===== config.mk =====
export PLATFORM = asap7
export DESIGN_NAME = egress_cpl_gen_flat
export DESIGN_NICKNAME = d
export VERILOG_FILES = /design/src/rtl/egress_cpl_gen_if.sv /design/src/rtl/egress_cpl_gen.sv /design/src/flat_wrapper.sv
export SDC_FILE = /design/constraint.sdc
export NUM_CORES = 1
export LEC_CHECK = 0
export BUFFER_PORTS_ARGS = -buffer_cell BUFx2_ASAP7_75t_R
export CAP_MARGIN = 25
export CORE_ASPECT_RATIO = 0.7
export CORE_MARGIN = 1.5
export CORE_UTILIZATION = 54
export CORNER = WC
export DETAILED_ROUTE_END_ITERATION = 10
export GPL_TIMING_DRIVEN = 0
export PLACE_DENSITY_LB_ADDON = 0.2
export SLEW_MARGIN = 25
export SYNTH_ARGS = -nofsm -noshare
export SYNTH_HDL_FRONTEND = slang
export SYNTH_SLANG_ARGS = --single-unit

===== constraint.sdc =====
# times in ps, capacitances in fF
create_clock -name clk -period 2160 [get_ports clk]
set_clock_uncertainty 5 [all_clocks]
set_input_delay 540 -clock clk [delete_from_list [all_inputs] [get_ports clk]]
set_output_delay 540 -clock clk [all_outputs]
set_load 1 [all_outputs]

===== src/rtl/egress_cpl_gen_if.sv =====
// Bundle of the request-side handshake, the completer ID and the TX AXI-stream
// toward the PCIe core, shared by egress_cpl_gen and whatever sits around it.
//
// Signal groups:
//   req_*            : parsed 1-DW MRd request in (valid/ready handshake)
//   cfg_completer_id : bus/dev/func of this endpoint
//   m_axis_tx_*      : 64-bit TX stream out, tuser tied off
//
// Modports:
//   master : the completion generator (drives req_ready and the TX stream)
//   slave  : the surrounding logic (drives requests, completer ID and tready)
interface egress_cpl_gen_if;
   logic        req_valid;
   logic        req_ready;
   logic        req_ur;
   logic [7:0]  req_tag;
   logic [15:0] req_rid;
   logic [2:0]  req_tc;
   logic [1:0]  req_attr;
   logic [6:0]  req_laddr;
   logic [31:0] req_data;
   logic [15:0] cfg_completer_id;

   logic        m_axis_tx_tready;
   logic [63:0] m_axis_tx_tdata;
   logic [7:0]  m_axis_tx_tkeep;
   logic        m_axis_tx_sop;
   logic        m_axis_tx_eop;
   logic        m_axis_tx_tvalid;
   logic [3:0]  m_axis_tx_tuser;

   modport master (
      input  req_valid, req_ur, req_tag, req_rid, req_tc, req_attr, req_laddr, req_data,
      input  cfg_completer_id,
      input  m_axis_tx_tready,
      output req_ready,
      output m_axis_tx_tdata, m_axis_tx_tkeep, m_axis_tx_sop, m_axis_tx_eop,
      output m_axis_tx_tvalid, m_axis_tx_tuser
   );

   modport slave (
      output req_valid, req_ur, req_tag, req_rid, req_tc, req_attr, req_laddr, req_data,
      output cfg_completer_id,
      output m_axis_tx_tready,
      input  req_ready,
      input  m_axis_tx_tdata, m_axis_tx_tkeep, m_axis_tx_sop, m_axis_tx_eop,
      input  m_axis_tx_tvalid, m_axis_tx_tuser
   );
endinterface


===== src/rtl/egress_cpl_gen.sv =====
// Completion generator for 1-DW memory reads. Each accepted request produces a
// 3DW-header completion on a 64-bit TX stream in exactly two beats:
//   beat0 : {DW1, DW0}           sop, full keep
//   beat1 : {DW3, DW2}  (CplD)   eop, full keep
//           {32'd0, DW2} (UR)    eop, low half keep
// A new request may be accepted in the cycle beat1 is consumed, so completions
// stream back to back without idle cycles.
//
// Ports:
//   clk     : system clock, rising edge
//   rst     : asynchronous active-high reset
//   bus     : request / completer ID / TX stream bundle (master view)
//   cpl_cnt : completions fully sent, wraps modulo 2^CNT_W
module egress_cpl_gen #(
   parameter int unsigned CNT_W = 16
) (
   input  logic                clk,
   input  logic                rst,
   egress_cpl_gen_if.master    bus,
   output logic [CNT_W-1:0]    cpl_cnt
);

   typedef enum logic [1:0] {
      StIdle  = 2'd0,
      StBeat0 = 2'd1,
      StBeat1 = 2'd2
   } state_t;

   state_t            state_q, state_d;
   logic              tvalid_q, tvalid_d;
   logic [63:0]       tdata_q, tdata_d;
   logic [7:0]        tkeep_q, tkeep_d;
   logic              sop_q, sop_d;
   logic              eop_q, eop_d;
   // Second-beat content captured at the handshake.
   logic [31:0]       dw2_q, dw2_d;
   logic [31:0]       data_q, data_d;
   logic              ur_q, ur_d;
   logic [CNT_W-1:0]  cnt_q, cnt_d;

   logic              req_ready;
   logic              hs;
   logic              tready;
   logic [2:0]        fmt;
   logic [9:0]        len;
   logic [2:0]        status;
   logic [31:0]       dw0;
   logic [31:0]       dw1;
   logic [31:0]       dw2_new;

   assign tready = bus.m_axis_tx_tready;

   // Ready is held low while reset is asserted even though the state is already
   // forced to idle.
   assign req_ready = !rst && ((state_q == StIdle) ||
                               ((state_q == StBeat1) && tready));
   assign hs        = bus.req_valid && req_ready;

   // Header dwords built from the live request fields; they are only consumed
   // on the handshake edge, which is where they get captured.
   assign fmt     = bus.req_ur ? 3'b000 : 3'b010;
   assign len     = bus.req_ur ? 10'd0 : 10'd1;
   assign status  = bus.req_ur ? 3'b001 : 3'b000;
   assign dw0     = {fmt, 5'b01010, 1'b0, bus.req_tc, 6'b0, bus.req_attr, 2'b0, len};
   assign dw1     = {bus.cfg_completer_id, status, 1'b0, 12'd4};
   assign dw2_new = {bus.req_rid, bus.req_tag, 1'b0, bus.req_laddr};

   always_comb begin
      state_d  = state_q;
      tvalid_d = tvalid_q;
      tdata_d  = tdata_q;
      tkeep_d  = tkeep_q;
      sop_d    = sop_q;
      eop_d    = eop_q;
      dw2_d    = dw2_q;
      data_d   = data_q;
      ur_d     = ur_q;
      cnt_d    = cnt_q;

      unique case (state_q)
         StIdle: begin
            if (hs) begin
               state_d  = StBeat0;
               tvalid_d = 1'b1;
               tdata_d  = {dw1, dw0};
               tkeep_d  = 8'hFF;
               sop_d    = 1'b1;
               eop_d    = 1'b0;
               dw2_d    = dw2_new;
               data_d   = bus.req_data;
               ur_d     = bus.req_ur;
            end
         end
         StBeat0: begin
            if (tready) begin
               state_d  = StBeat1;
               tdata_d  = ur_q ? {32'd0, dw2_q} : {data_q, dw2_q};
               tkeep_d  = ur_q ? 8'h0F : 8'hFF;
               sop_d    = 1'b0;
               eop_d    = 1'b1;
            end
         end
         StBeat1: begin
            if (tready) begin
               cnt_d = cnt_q + CNT_W'(1);
               if (hs) begin
                  // Next completion's first beat follows immediately.
                  state_d  = StBeat0;
                  tvalid_d = 1'b1;
                  tdata_d  = {dw1, dw0};
                  tkeep_d  = 8'hFF;
                  sop_d    = 1'b1;
                  eop_d    = 1'b0;
                  dw2_d    = dw2_new;
                  data_d   = bus.req_data;
                  ur_d     = bus.req_ur;
               end else begin
                  state_d  = StIdle;
                  tvalid_d = 1'b0;
                  tdata_d  = 64'd0;
                  tkeep_d  = 8'h00;
                  sop_d    = 1'b0;
                  eop_d    = 1'b0;
               end
            end
         end
         default: begin
            state_d  = StIdle;
            tvalid_d = 1'b0;
            tdata_d  = 64'd0;
            tkeep_d  = 8'h00;
            sop_d    = 1'b0;
            eop_d    = 1'b0;
         end
      endcase
   end

   always_ff @(posedge clk or posedge rst) begin
      if (rst) begin
         state_q  <= StIdle;
         tvalid_q <= 1'b0;
         tdata_q  <= 64'd0;
         tkeep_q  <= 8'h00;
         sop_q    <= 1'b0;
         eop_q    <= 1'b0;
         dw2_q    <= 32'd0;
         data_q   <= 32'd0;
         ur_q     <= 1'b0;
         cnt_q    <= '0;
      end else begin
         state_q  <= state_d;
         tvalid_q <= tvalid_d;
         tdata_q  <= tdata_d;
         tkeep_q  <= tkeep_d;
         sop_q    <= sop_d;
         eop_q    <= eop_d;
         dw2_q    <= dw2_d;
         data_q   <= data_d;
         ur_q     <= ur_d;
         cnt_q    <= cnt_d;
      end
   end

   assign bus.req_ready        = req_ready;
   assign bus.m_axis_tx_tvalid = tvalid_q;
   assign bus.m_axis_tx_tdata  = tdata_q;
   assign bus.m_axis_tx_tkeep  = tkeep_q;
   assign bus.m_axis_tx_sop    = sop_q;
   assign bus.m_axis_tx_eop    = eop_q;
   assign bus.m_axis_tx_tuser  = 4'd0;
   assign cpl_cnt              = cnt_q;

endmodule


===== src/flat_wrapper.sv =====
// flat-port wrapper written by rule: the top's interface ports become plain ports
module egress_cpl_gen_flat 
#(
   parameter int unsigned CNT_W = 16
)
  (clk, rst, cpl_cnt, bus_req_valid, bus_req_ur, bus_req_tag, bus_req_rid, bus_req_tc, bus_req_attr, bus_req_laddr, bus_req_data, bus_cfg_completer_id, bus_m_axis_tx_tready, bus_req_ready, bus_m_axis_tx_tdata, bus_m_axis_tx_tkeep, bus_m_axis_tx_sop, bus_m_axis_tx_eop, bus_m_axis_tx_tvalid, bus_m_axis_tx_tuser);
  egress_cpl_gen_if bus_i ();
  input  logic clk;
  input  logic rst;
  output logic [CNT_W-1:0] cpl_cnt;
  input wire logic [$bits(bus_i.req_valid)-1:0] bus_req_valid;
  input wire logic [$bits(bus_i.req_ur)-1:0] bus_req_ur;
  input wire logic [$bits(bus_i.req_tag)-1:0] bus_req_tag;
  input wire logic [$bits(bus_i.req_rid)-1:0] bus_req_rid;
  input wire logic [$bits(bus_i.req_tc)-1:0] bus_req_tc;
  input wire logic [$bits(bus_i.req_attr)-1:0] bus_req_attr;
  input wire logic [$bits(bus_i.req_laddr)-1:0] bus_req_laddr;
  input wire logic [$bits(bus_i.req_data)-1:0] bus_req_data;
  input wire logic [$bits(bus_i.cfg_completer_id)-1:0] bus_cfg_completer_id;
  input wire logic [$bits(bus_i.m_axis_tx_tready)-1:0] bus_m_axis_tx_tready;
  output wire logic [$bits(bus_i.req_ready)-1:0] bus_req_ready;
  output wire logic [$bits(bus_i.m_axis_tx_tdata)-1:0] bus_m_axis_tx_tdata;
  output wire logic [$bits(bus_i.m_axis_tx_tkeep)-1:0] bus_m_axis_tx_tkeep;
  output wire logic [$bits(bus_i.m_axis_tx_sop)-1:0] bus_m_axis_tx_sop;
  output wire logic [$bits(bus_i.m_axis_tx_eop)-1:0] bus_m_axis_tx_eop;
  output wire logic [$bits(bus_i.m_axis_tx_tvalid)-1:0] bus_m_axis_tx_tvalid;
  output wire logic [$bits(bus_i.m_axis_tx_tuser)-1:0] bus_m_axis_tx_tuser;
  assign bus_i.req_valid = bus_req_valid;
  assign bus_i.req_ur = bus_req_ur;
  assign bus_i.req_tag = bus_req_tag;
  assign bus_i.req_rid = bus_req_rid;
  assign bus_i.req_tc = bus_req_tc;
  assign bus_i.req_attr = bus_req_attr;
  assign bus_i.req_laddr = bus_req_laddr;
  assign bus_i.req_data = bus_req_data;
  assign bus_i.cfg_completer_id = bus_cfg_completer_id;
  assign bus_i.m_axis_tx_tready = bus_m_axis_tx_tready;
  assign bus_req_ready = bus_i.req_ready;
  assign bus_m_axis_tx_tdata = bus_i.m_axis_tx_tdata;
  assign bus_m_axis_tx_tkeep = bus_i.m_axis_tx_tkeep;
  assign bus_m_axis_tx_sop = bus_i.m_axis_tx_sop;
  assign bus_m_axis_tx_eop = bus_i.m_axis_tx_eop;
  assign bus_m_axis_tx_tvalid = bus_i.m_axis_tx_tvalid;
  assign bus_m_axis_tx_tuser = bus_i.m_axis_tx_tuser;
  egress_cpl_gen #(.CNT_W(CNT_W)) u_core (.clk(clk), .rst(rst), .bus(bus_i), .cpl_cnt(cpl_cnt));
endmodule

==> results.py, run 1 <==
metrics = {
    "outcome": {
        "status": "finished, final reports clean",
    },
    "worst_setup_path": {
        "slowest_delay_ps": 55,
        "critPathSlowestCell": "AND3x1",
        "rr_endpoint": "u_core.data_q[30]$_DFFE_PP0P_",
        "r2r_slack_ps": 1699,
        "r2r_cells": 6,
        "arrival_ps": 707,
        "cp-start-kind": "input pin",
        "critical_path.top_delay_family": "buffers and inverters",
        "crit_path_end_kind": "output pin",
        "reg2reg_from": "u_core.bus.m_axis_tx_eop$_DFFE_PP0P_",
        "cp_cell_sequence": "BUFx2, INVx4, AND3x1, BUFx2",
        "cp.buffers_inverters": 3,
        "crit_top_cell": "BUFx2",
        "crit_type": "in -> out",
        "critPathRequiredTime_ps": 1615,
        "path_max_fanout": 22,
    },
    "final_layout": {
        "diodes": 0,
        "final_area_um2": 124,
        "nets": 1007,
        "area_growth_pct": 31.1,
        "final_core_util": 0.726,
        "stdcell_count": 1011,
        "final_layout_size_suffix_gt1_frac": 0.414,
    },
    "drt": {
        "ant_nets": 0,
        "firstDrtPassIters": 4,
        "drt_iter0_markers": 184,
        "routed_via_density": 6.74,
        "m2Wirelength_um": 766,
        "route.m3.wl_um": 968,
        "wirelength_um": 2170,
        "routed_wire_length_per_instance_um": 2.14,
        "dr_total_vias": 6814,
        "dr_wl_m4_um": 309,
        "drc": 0,
    },
    "cts": {
        "h-tree-depth": 4,
        "clkSinkCount": 148,
        "cts_buffer_depth": 2,
        "cts_root_buffer": "BUFx4",
        "numCtsBuffers": 17,
        "holdBufCountCts": 0,
        "clk_pin_slew_worst_paths_ps": 24,
        "cts_tree": "done",
        "cts_setup_buffers": 0,
        "clkLatencyLatePin_ps": 125,
        "post_cts_resized": 0,
    },
    "logic_synthesis": {
        "yosys_warnings": 1,
        "synthCells": 564,
        "ys.flop_type": "DFFASRHQNx1",
        "synth_area_um2": 94.3,
        "synthTopCellsByArea": "DFFASRHQNx1 59%, OA21x2 7.0%, OAI22x1 5.6%",
        "synth.distinct_cells": 32,
        "synth-seq-cells": 148,
        "ys_top_cells_by_count": "148 x DFFASRHQNx1, 112 x INVx1, 65 x OA21x2",
        "yosysMostFrequentCell": "DFFASRHQNx1",
        "yosysSeqAreaShare": 0.595,
        "syn_avg_cell_area_um2": 0.167,
        "synth_top_area_frac": 0.595,
        "synthArstFlopShare": 1.00,
        "yosysTopAreaCell": "DFFASRHQNx1",
    },
    "global_routing": {
        "grt_remaining_overflow": 0,
        "grt_pass1_wl_um": 3390,
        "use_m3": 0.186,
        "top_usage_layer": "M2",
        "grt_max_degree": 32,
        "grt_pass1_vias": 6392,
        "m4_usage": 0.0396,
        "grt_usage": 0.101,
        "grt.m2_usage": 0.240,
    },
    "placed_design": {
        "hpwl_um": 1650,
        "port_buffers": 179,
        "place.gp.congestion": 0.566,
        "place_inst": 979,
        "dpl_cell_area_um2": 118,
    },
    "timing": {
        "rsz0062_at_grt": "no",
        "post-route-period-util": 0.580,
        "finalSetupViolCount": 0,
        "layout_min_cycle_time_ps": 1252,
        "slew-limit-headroom": 0.666,
        "timing.fmax_ghz": 0.799,
        "slew_viol_final": 0,
        "tns_ps": 0,
        "tightestPinTransition_ps": 107,
        "hold_viol": 0,
    },
    "power_and_ir_drop": {
        "p_sw_uw": 67.3,
        "p_total_uw": 209,
        "comb_power_share": 0.299,
        "sequentialPowerShare": 0.424,
        "power.density_nw_per_um2": 1690,
        "sw_frac_of_total": 0.322,
        "clkPwrFrac": 0.277,
        "internal-power_uw": 141,
        "vdd_ir_drop_max_mv": 0.931,
        "power_leakage_nw": 1210,
    },
    "die": {
        "rows": 40,
        "die_area_um2": 264,
        "start_util": 0.554,
        "fp.dieH_um": 14.1,
        "die_w_um": 18.8,
        "core-area_um2": 170,
        "ios": 185,
    },
    "worst_hold_path": {
        "min_to": "u_core.bus.m_axis_tx_tdata[33]$_DFFE_PP0P_",
        "hold_class": "reg -> reg",
        "holdCritStartpoint": "u_core.data_q[1]$_DFFE_PP0P_",
        "hold_depth": 1,
    },
    "job": {
        "drv_cap": 0,
    },
}
area by class of cell:
cell class | count | area, µm²
Timing Repair Buffer | 184 | 14.6
Inverter | 112 | 4.94
Fill cell | 878 | 46.6
Sequential cell | 148 | 56.1
Clock buffer | 18 | 3.54
Multi-Input combinational cell | 259 | 29.6
Buffer | 43 | 3.67
Tie cell | 153 | 6.69
Tap cell | 80 | 2.33
Clock inverter | 14 | 2.29
registers in the layout, indices dropped and copies added (netlist names):
register	cells
u_core.data_q	32
u_core.ur_q	1
u_core.bus.m_axis_tx_tdata	63
u_core.dw2_q	31
u_core.state_q	1
u_core.bus.m_axis_tx_eop	1
u_core.bus.m_axis_tx_tkeep	2
u_core.bus.m_axis_tx_tvalid	1
u_core.cpl_cnt	16
worst reg2reg max path, delay by kind of cell, from the launching register on:
kind                   cells  stage delay, ps
buffers and inverters      3             173
AND/OR/NAND/NOR            2             116
flip-flops                 1              91
AO/OA/AOI/OAI              1              44
cell usage in the layout, fill, tap and decap left out, types with 6 or more instances in the layout:
master	Yosys	layout
AO21x1	9	9
AO221x1	6	6
AO222x2	16	16
BUFx10	0	16
BUFx2	30	209
DFFASRHQNx1	148	148
INVx1	112	111
NAND2x1	40	40
OA21x2	65	65
OAI22x1	36	36
OR2x2	27	27
OR3x1	8	8
OR4x1	10	10
TIEHIx1	1	148
XNOR2x1	7	7
XNOR2x2	7	7
routing by layer:
metal | part of all wire | vias to the layer above
M1 | - | 2387
M4 | 0.14 | 125
M3 | 0.45 | 583
M6 | 0 | 0
M2 | 0.35 | 3717
M7 | 0 | -
M5 | 0.057 | 2
stage by stage:
stage / hold WS [ps] / setup slack, ps
final: 74.7 / 908
after global routing: 78.6 / 900
after CTS: 75.9 / 908
after detailed placement: 79.0 / 909
after global placement: 78.0 / -69.8
after floorplan: 74.8 / 192
cells by family after synthesis:
| group | after synthesis | share of synthesized area |
|---|---|---|
| AND/OR/NAND/NOR | 102 | 0.0997 |
| other | 2 | 0.000927 |
| buffers and inverters | 155 | 0.0909 |
| flip-flops | 148 | 0.595 |
| AO/OA/AOI/OAI | 142 | 0.187 |
| XOR/XNOR | 14 | 0.0249 |
| adder cells (fa/ha/maj) | 1 | 0.00139 |
power by group through the flow:
| stage | Combinational (mW) | Sequential [mW] | Clock (mW) |
|---|---|---|---|
| finish | 0.0624 | 0.0886 | 0.0580 |
| global route | 0.0661 | 0.0896 | 0.0607 |
| CTS | 0.0628 | 0.0886 | 0.0585 |
| detailed placement | 0.0623 | 0.0897 | 0 |
| global placement | 0.0607 | 0.0900 | 0 |
| floorplan | 0.0425 | 0.0888 | 0 |
how the worst max path moves through the flow:
stage	startpoint	cells past startpoint	end
6_report	rst	4	bus_req_ready
5_1_grt	rst	4	bus_req_ready
4_1_cts	rst	4	bus_req_ready
3_5_place_dp	rst	4	bus_req_ready
3_3_place_gp	rst	4	bus_req_ready
2_1_floorplan	rst	2	bus_req_ready
No activity file was read; power rests on OpenSTA's default activity.
==> run 2, diff against run 1 <==
- ABC_AREA: not set -> 1
- CORE_UTILIZATION: 54 -> 55
- clock period: 2160 -> 1170 ps (I/O delays scaled with it)
==> run 2 against run 1 <==
  * Clock power is 81% higher
  * Register-to-register slack worse by 970 ps
  * Total power is 83% higher
  * Cell area is 7.4% higher
  * Sequential share of layout area is 3.1 points lower
  * Sequential power is 75% higher
  * Critical path depth is 3 higher
  * Combinational power is 97% higher
  * Final cell count is 10% higher
  * Global-route usage is 0.51 points lower
  * Flip-flop and latch count stayed put
==> results.py, run 2 <==
metrics = {
    "timing": {
        "post-route-period-util": 0.767,
        "timing.fmax_ghz": 1.11,
        "finalSetupViolCount": 0,
        "tns_ps": 0,
        "tightestPinTransition_ps": 109,
        "hold_viol": 0,
        "fin_hold_ws_ps": 72.5,
        "layout_min_cycle_time_ps": 897,
        "fin_ws_ps": 273,
        "slew-limit-headroom": 0.660,
        "rsz0062_at_grt": "no",
        "slew_viol_final": 0,
    },
    "logic_synthesis": {
        "synthTopCellsByArea": "DFFASRHQNx1 54%, AO21x1 5.7%, INVx1 5.1%",
        "yosysSeqAreaShare": 0.539,
        "synth.distinct_cells": 34,
        "synth_area_um2": 104,
        "yosysTopAreaCell": "DFFASRHQNx1",
        "synthArstFlopShare": 1.00,
        "synth_top_area_frac": 0.539,
        "yosys_warnings": 1,
        "yosysMostFrequentCell": "DFFASRHQNx1",
        "syn_avg_cell_area_um2": 0.157,
        "synthCells": 662,
        "ys_top_cells_by_count": "148 x DFFASRHQNx1, 121 x INVx1, 68 x AO21x1",
        "synth-seq-cells": 148,
        "ys.flop_type": "DFFASRHQNx1",
    },
    "drt": {
        "firstDrtPassIters": 3,
        "dr_wl_m4_um": 269,
        "wirelength_um": 2230,
        "routed_via_density": 6.54,
        "m2Wirelength_um": 837,
        "dr_total_vias": 7276,
        "route.m3.wl_um": 1010,
        "drc": 0,
        "routed_wire_length_per_instance_um": 2.00,
        "ant_nets": 0,
        "drt_iter0_markers": 177,
    },
    "cts": {
        "post_cts_resized": 0,
        "clkSinkCount": 148,
        "cts_setup_buffers": 0,
        "clk_pin_slew_worst_paths_ps": 24,
        "cts_buffer_depth": 2,
        "holdBufCountCts": 0,
        "cts_root_buffer": "BUFx4",
        "clkLatencyLatePin_ps": 124,
        "numCtsBuffers": 17,
        "h-tree-depth": 4,
        "cts_tree": "done",
    },
    "die": {
        "core-area_um2": 186,
        "start_util": 0.559,
        "die_area_um2": 282,
        "fp.dieH_um": 14.5,
        "die_w_um": 19.4,
        "rows": 42,
        "ios": 185,
    },
    "worst_hold_path": {
        "holdCritStartpoint": "u_core.dw2_q[2]$_DFFE_PP0P_",
        "min_to": "u_core.bus.m_axis_tx_tdata[2]$_DFFE_PP0P_",
        "hold_depth": 1,
        "hold_class": "reg -> reg",
    },
    "power_and_ir_drop": {
        "power_leakage_nw": 1290,
        "power.density_nw_per_um2": 2880,
        "p_total_uw": 383,
        "vdd_ir_drop_max_mv": 2.00,
    },
    "final_layout": {
        "final_core_util": 0.714,
        "nets": 1104,
        "final_layout_size_suffix_gt1_frac": 0.291,
        "area_growth_pct": 27.7,
        "diodes": 0,
        "largest_register_ffs": 63,
        "layout_commonest_cell": "BUFx2",
        "final_cell_mix": "203 x BUFx2, 148 x DFFASRHQNx1, 148 x TIEHIx1, 121 x INVx1, 68 x AO21x1",
    },
    "worst_setup_path": {
        "crit_type": "in -> out",
        "arrival_ps": 600,
        "cp-start-kind": "input pin",
        "critPathRequiredTime_ps": 873,
        "r2r_cells": 6,
        "crit_path_end_kind": "output pin",
        "path_max_fanout": 39,
        "r2r_slack_ps": 728,
        "reg2reg_from": "u_core.state_q[0]$_DFFE_PP0P_",
        "rr_endpoint": "u_core.bus.m_axis_tx_tdata[51]$_DFFE_PP0P_",
    },
    "placed_design": {
        "place.gp.congestion": 0.553,
        "port_buffers": 179,
        "hpwl_um": 1730,
        "pre_cts_slack_ps": 283,
    },
    "global_routing": {
        "grt_max_degree": 43,
        "grt_remaining_overflow": 0,
        "grt_pass1_vias": 6808,
        "grt_pass1_wl_um": 3490,
        "grt_usage": 0.0959,
    },
    "outcome": {
        "status": "finished, final reports clean",
    },
    "job": {
        "drv_cap": 0,
    },
}
## run 2: changes by cell type in the layout (fill, tap and decap cells not counted), sizes merged, moves of 15 or more
cell / change
AO222: -16
OAI21: +29
AND3: +31
NOR2: +53
INV: +15
NAND3: +27
OA21: -59
OR2: -27
AO21: +61
## run 2: per-stage QoR
| stage | cell area (µm²) | instances |
|---|---|---|
| 2_1_floorplan | 111 | 813 |
| 3_3_place_gp | 126 | 1076 |
| 3_5_place_dp | 128 | 1080 |
| 4_1_cts | 133 | 1112 |
| 5_1_grt | 133 | 1112 |
| 6_report | 133 | 1112 |
## run 2: area by class of cell
cell class | count | area [µm²]
flip-flops and latches | 148 | 56.1
fillers | 987 | 53.3
multi-input cells | 338 | 36.9
repair buffers | 183 | 14.4
tie cells | 153 | 6.69
inverters | 127 | 5.85
plain buffers | 47 | 5.19
clock buffers | 20 | 3.69
well taps | 84 | 2.45
clock inverters | 12 | 1.60
## run 2: logic make-up (layout without fill, tap and decap cells)
kind of cell           count (synthesis)  after routing  synth area share
buffers and inverters                174            389             0.106
flip-flops                           148            148             0.539
XOR/XNOR                               9              9            0.0139
AO/OA/AOI/OAI                        153            153             0.161
AND/OR/NAND/NOR                      176            176             0.179
other                                  2            153          0.000841
## run 2: worst max-delay path by stage
stage | from | to | cells past startpoint | slack, ps
after floorplan | rst | bus_req_ready | 4 | 20
after global routing | rst | bus_req_ready | 7 | 265
after global placement | rst | bus_req_ready | 6 | -173
after CTS | rst | bus_req_ready | 7 | 281
after detailed placement | rst | bus_req_ready | 7 | 283
final | rst | bus_req_ready | 7 | 273
## run 2: worst max-delay path, cell delays in order
cell and delay (ps):
BUFx2 29, INVx6 14, BUFx24 43, OA211x2 76, BUFx3 46, BUFx3 46
BUFx2 37
## run 2: report_power, final
group	internal [mW]	leakage (nW)	switching (mW)
combinational	0.0577	874	0.0642
sequential	0.136	324	0.0190
clock	0.0555	94.8	0.0491
## run 2: layer usage
| layer | GRT usage | vias up |
|---|---|---|
| M1 | - | 2639 |
| M2 | 0.225 | 3949 |
| M3 | 0.177 | 557 |
| M4 | 0.0395 | 129 |
| M5 | 0.0327 | 2 |
| M6 | 0 | 0 |
| M7 | 0 | - |
==> run 3, diff against run 2 <==
- clock period: 1170 -> 910 ps (I/O delays scaled with it)
==> run 3 against run 2 <==
  * Die area did not move
  * Sequential share of layout area rose by 0.26 points
  * Via count fell by 1.5%
  * Sequential power rose by 28%
  * First-iteration DRC count fell by 11%
  * Total power rose by 29%
  * Combinational power rose by 28%
  * Global-route usage barely moved
  * Core utilization fell by 0.44 points
  * Wire length fell by 0.45%
  * Register-to-register slack got worse by 260 ps
  * Final cell count fell by 0.27%
==> results.py, run 3 (same netlist as run 2, synthesis figures left out) <==
metrics = {
    "cts": {
        "clkSinkCount": 148,
        "cts_root_buffer": "BUFx4",
        "clk_pin_slew_worst_paths_ps": 23,
        "holdBufCountCts": 0,
        "numCtsBuffers": 17,
        "cts_setup_buffers": 0,
        "clkLatencyLatePin_ps": 124,
        "h-tree-depth": 4,
        "post_cts_resized": 0,
        "cts_tree": "done",
        "cts_buffer_depth": 2,
    },
    "die": {
        "start_util": 0.559,
        "core-area_um2": 186,
        "die_w_um": 19.4,
        "rows": 42,
        "die_area_um2": 282,
        "fp.dieH_um": 14.5,
        "ios": 185,
    },
    "power_and_ir_drop": {
        "power.density_nw_per_um2": 3730,
        "sequentialPowerShare": 0.405,
        "comb_power_share": 0.320,
        "clkPwrFrac": 0.275,
        "internal-power_uw": 325,
        "vdd_ir_drop_max_mv": 1.95,
        "power_leakage_nw": 1290,
        "p_sw_uw": 166,
        "sw_frac_of_total": 0.337,
    },
    "worst_setup_path": {
        "crit_type": "in -> out",
        "arrival_ps": 573,
        "cp-start-kind": "input pin",
        "crit_path_end_kind": "output pin",
        "path_max_fanout": 69,
        "critPathRequiredTime_ps": 678,
    },
    "global_routing": {
        "grt_pass1_vias": 6703,
        "grt_usage": 0.0959,
        "grt_max_degree": 75,
        "grt_remaining_overflow": 0,
        "grt_pass1_wl_um": 3480,
    },
    "placed_design": {
        "port_buffers": 179,
        "hpwl_um": 1710,
        "place.gp.congestion": 0.546,
    },
    "drt": {
        "wirelength_um": 2220,
        "firstDrtPassIters": 4,
        "routed_via_density": 6.47,
        "highest_layer": "M5",
        "dr_wl_m4_um": 291,
        "drc": 0,
        "ant_nets": 0,
        "drt_iter0_markers": 157,
        "m2Wirelength_um": 816,
        "routed_wire_length_per_instance_um": 2.00,
        "dr_total_vias": 7170,
        "route.m3.wl_um": 1000,
    },
    "worst_hold_path": {
        "hold_class": "reg -> reg",
    },
    "timing": {
        "finalSetupViolCount": 0,
        "layout_min_cycle_time_ps": 806,
        "timing.fmax_ghz": 1.24,
        "hold_viol": 0,
        "slew_viol_final": 0,
        "rsz0062_at_grt": "no",
        "slew-limit-headroom": 0.525,
        "post-route-period-util": 0.886,
        "fin_hold_ws_ps": 74.9,
        "tightestPinTransition_ps": 152,
    },
    "final_layout": {
        "final_layout_size_suffix_gt1_frac": 0.289,
        "diodes": 0,
        "final_cell_mix": "202 x BUFx2, 148 x DFFASRHQNx1, 148 x TIEHIx1, 121 x INVx1, 68 x AO21x1",
        "nFillCells": 1013,
        "area_growth_pct": 27.0,
        "largest_register_ffs": 63,
        "nets": 1102,
        "layout_commonest_cell": "BUFx2",
        "final_core_util": 0.709,
    },
    "outcome": {
        "status": "finished, final reports clean",
    },
    "job": {
        "drv_cap": 0,
    },
}
[run 3: changes by cell type in the layout (fill, tap and decap cells not counted), sizes merged]
cell     change
CKINVDC      -2
BUF          -1
[run 3: area by class of cell]
type                            instances  area (µm²)  share of cell area
Sequential cell                       148        56.1               0.425
Multi-Input combinational cell        338        36.9               0.279
Timing Repair Buffer                  181        13.9               0.105
Tie cell                              153        6.69              0.0507
Inverter                              127        5.92              0.0448
Buffer                                 47        5.19              0.0393
Clock buffer                           21        4.05              0.0307
Tap cell                               84        2.45              0.0185
Clock inverter                         10       0.875             0.00662
[run 3: final timing paths]
kind,slack [ps],from,end,cells past startpoint
max,104,rst,bus_req_ready,7
min,75,u_core.dw2_q[1]$_DFFE_PP0P_,u_core.bus.m_axis_tx_tdata[1]$_DFFE_PP0P_,1
max reg2reg,468,u_core.state_q[0]$_DFFE_PP0P_,u_core.bus.m_axis_tx_tdata[49]$_DFFE_PP0P_,6
min reg2reg,75,u_core.dw2_q[1]$_DFFE_PP0P_,u_core.bus.m_axis_tx_tdata[1]$_DFFE_PP0P_,1
max in group asynchronous,603,rst,u_core.data_q[11]$_DFFE_PP0P_,4
min in group asynchronous,113,rst,u_core.cpl_cnt[13]$_DFFE_PP0P_,2
[run 3: per-stage QoR]
step / cells / worst slack (ps) / total power, mW / area (µm²) / setup TNS, ps
6_report: 1109 / 104 / 0.492 / 132 / 0
5_1_grt: 1109 / 87.9 / 0.510 / 132 / 0
4_1_cts: 1109 / 124 / 0.495 / 132 / 0
3_5_place_dp: 1078 / 125 / 0.360 / 127 / 0
3_3_place_gp: 1076 / -131 / 0.356 / 126 / -131
2_1_floorplan: 813 / 27.8 / 0.312 / 111 / 0
[run 3: critical path, cell delays in order]
cell and delay (ps):
BUFx2 38, INVx11 19, BUFx24 46, OA211x2 88
BUFx3 46, BUFx3 46, BUFx2 37
[run 3: power by group through the flow]
stage | Combinational (mW) | Sequential, mW | Clock, mW
2_1_floorplan | 0.113 | 0.199 | 0
3_3_place_gp | 0.155 | 0.201 | 0
3_5_place_dp | 0.158 | 0.202 | 0
4_1_cts | 0.159 | 0.199 | 0.136
5_1_grt | 0.167 | 0.201 | 0.141
6_report | 0.157 | 0.199 | 0.136
[run 3: metal layers]
| layer | track usage | vias to the layer above |
|---|---|---|
| M7 | 0 | - |
| M6 | 0 | 0 |
| M5 | 0.0321 | 0 |
| M4 | 0.0385 | 124 |
| M3 | 0.176 | 563 |
| M2 | 0.228 | 3849 |
| M1 | - | 2634 |
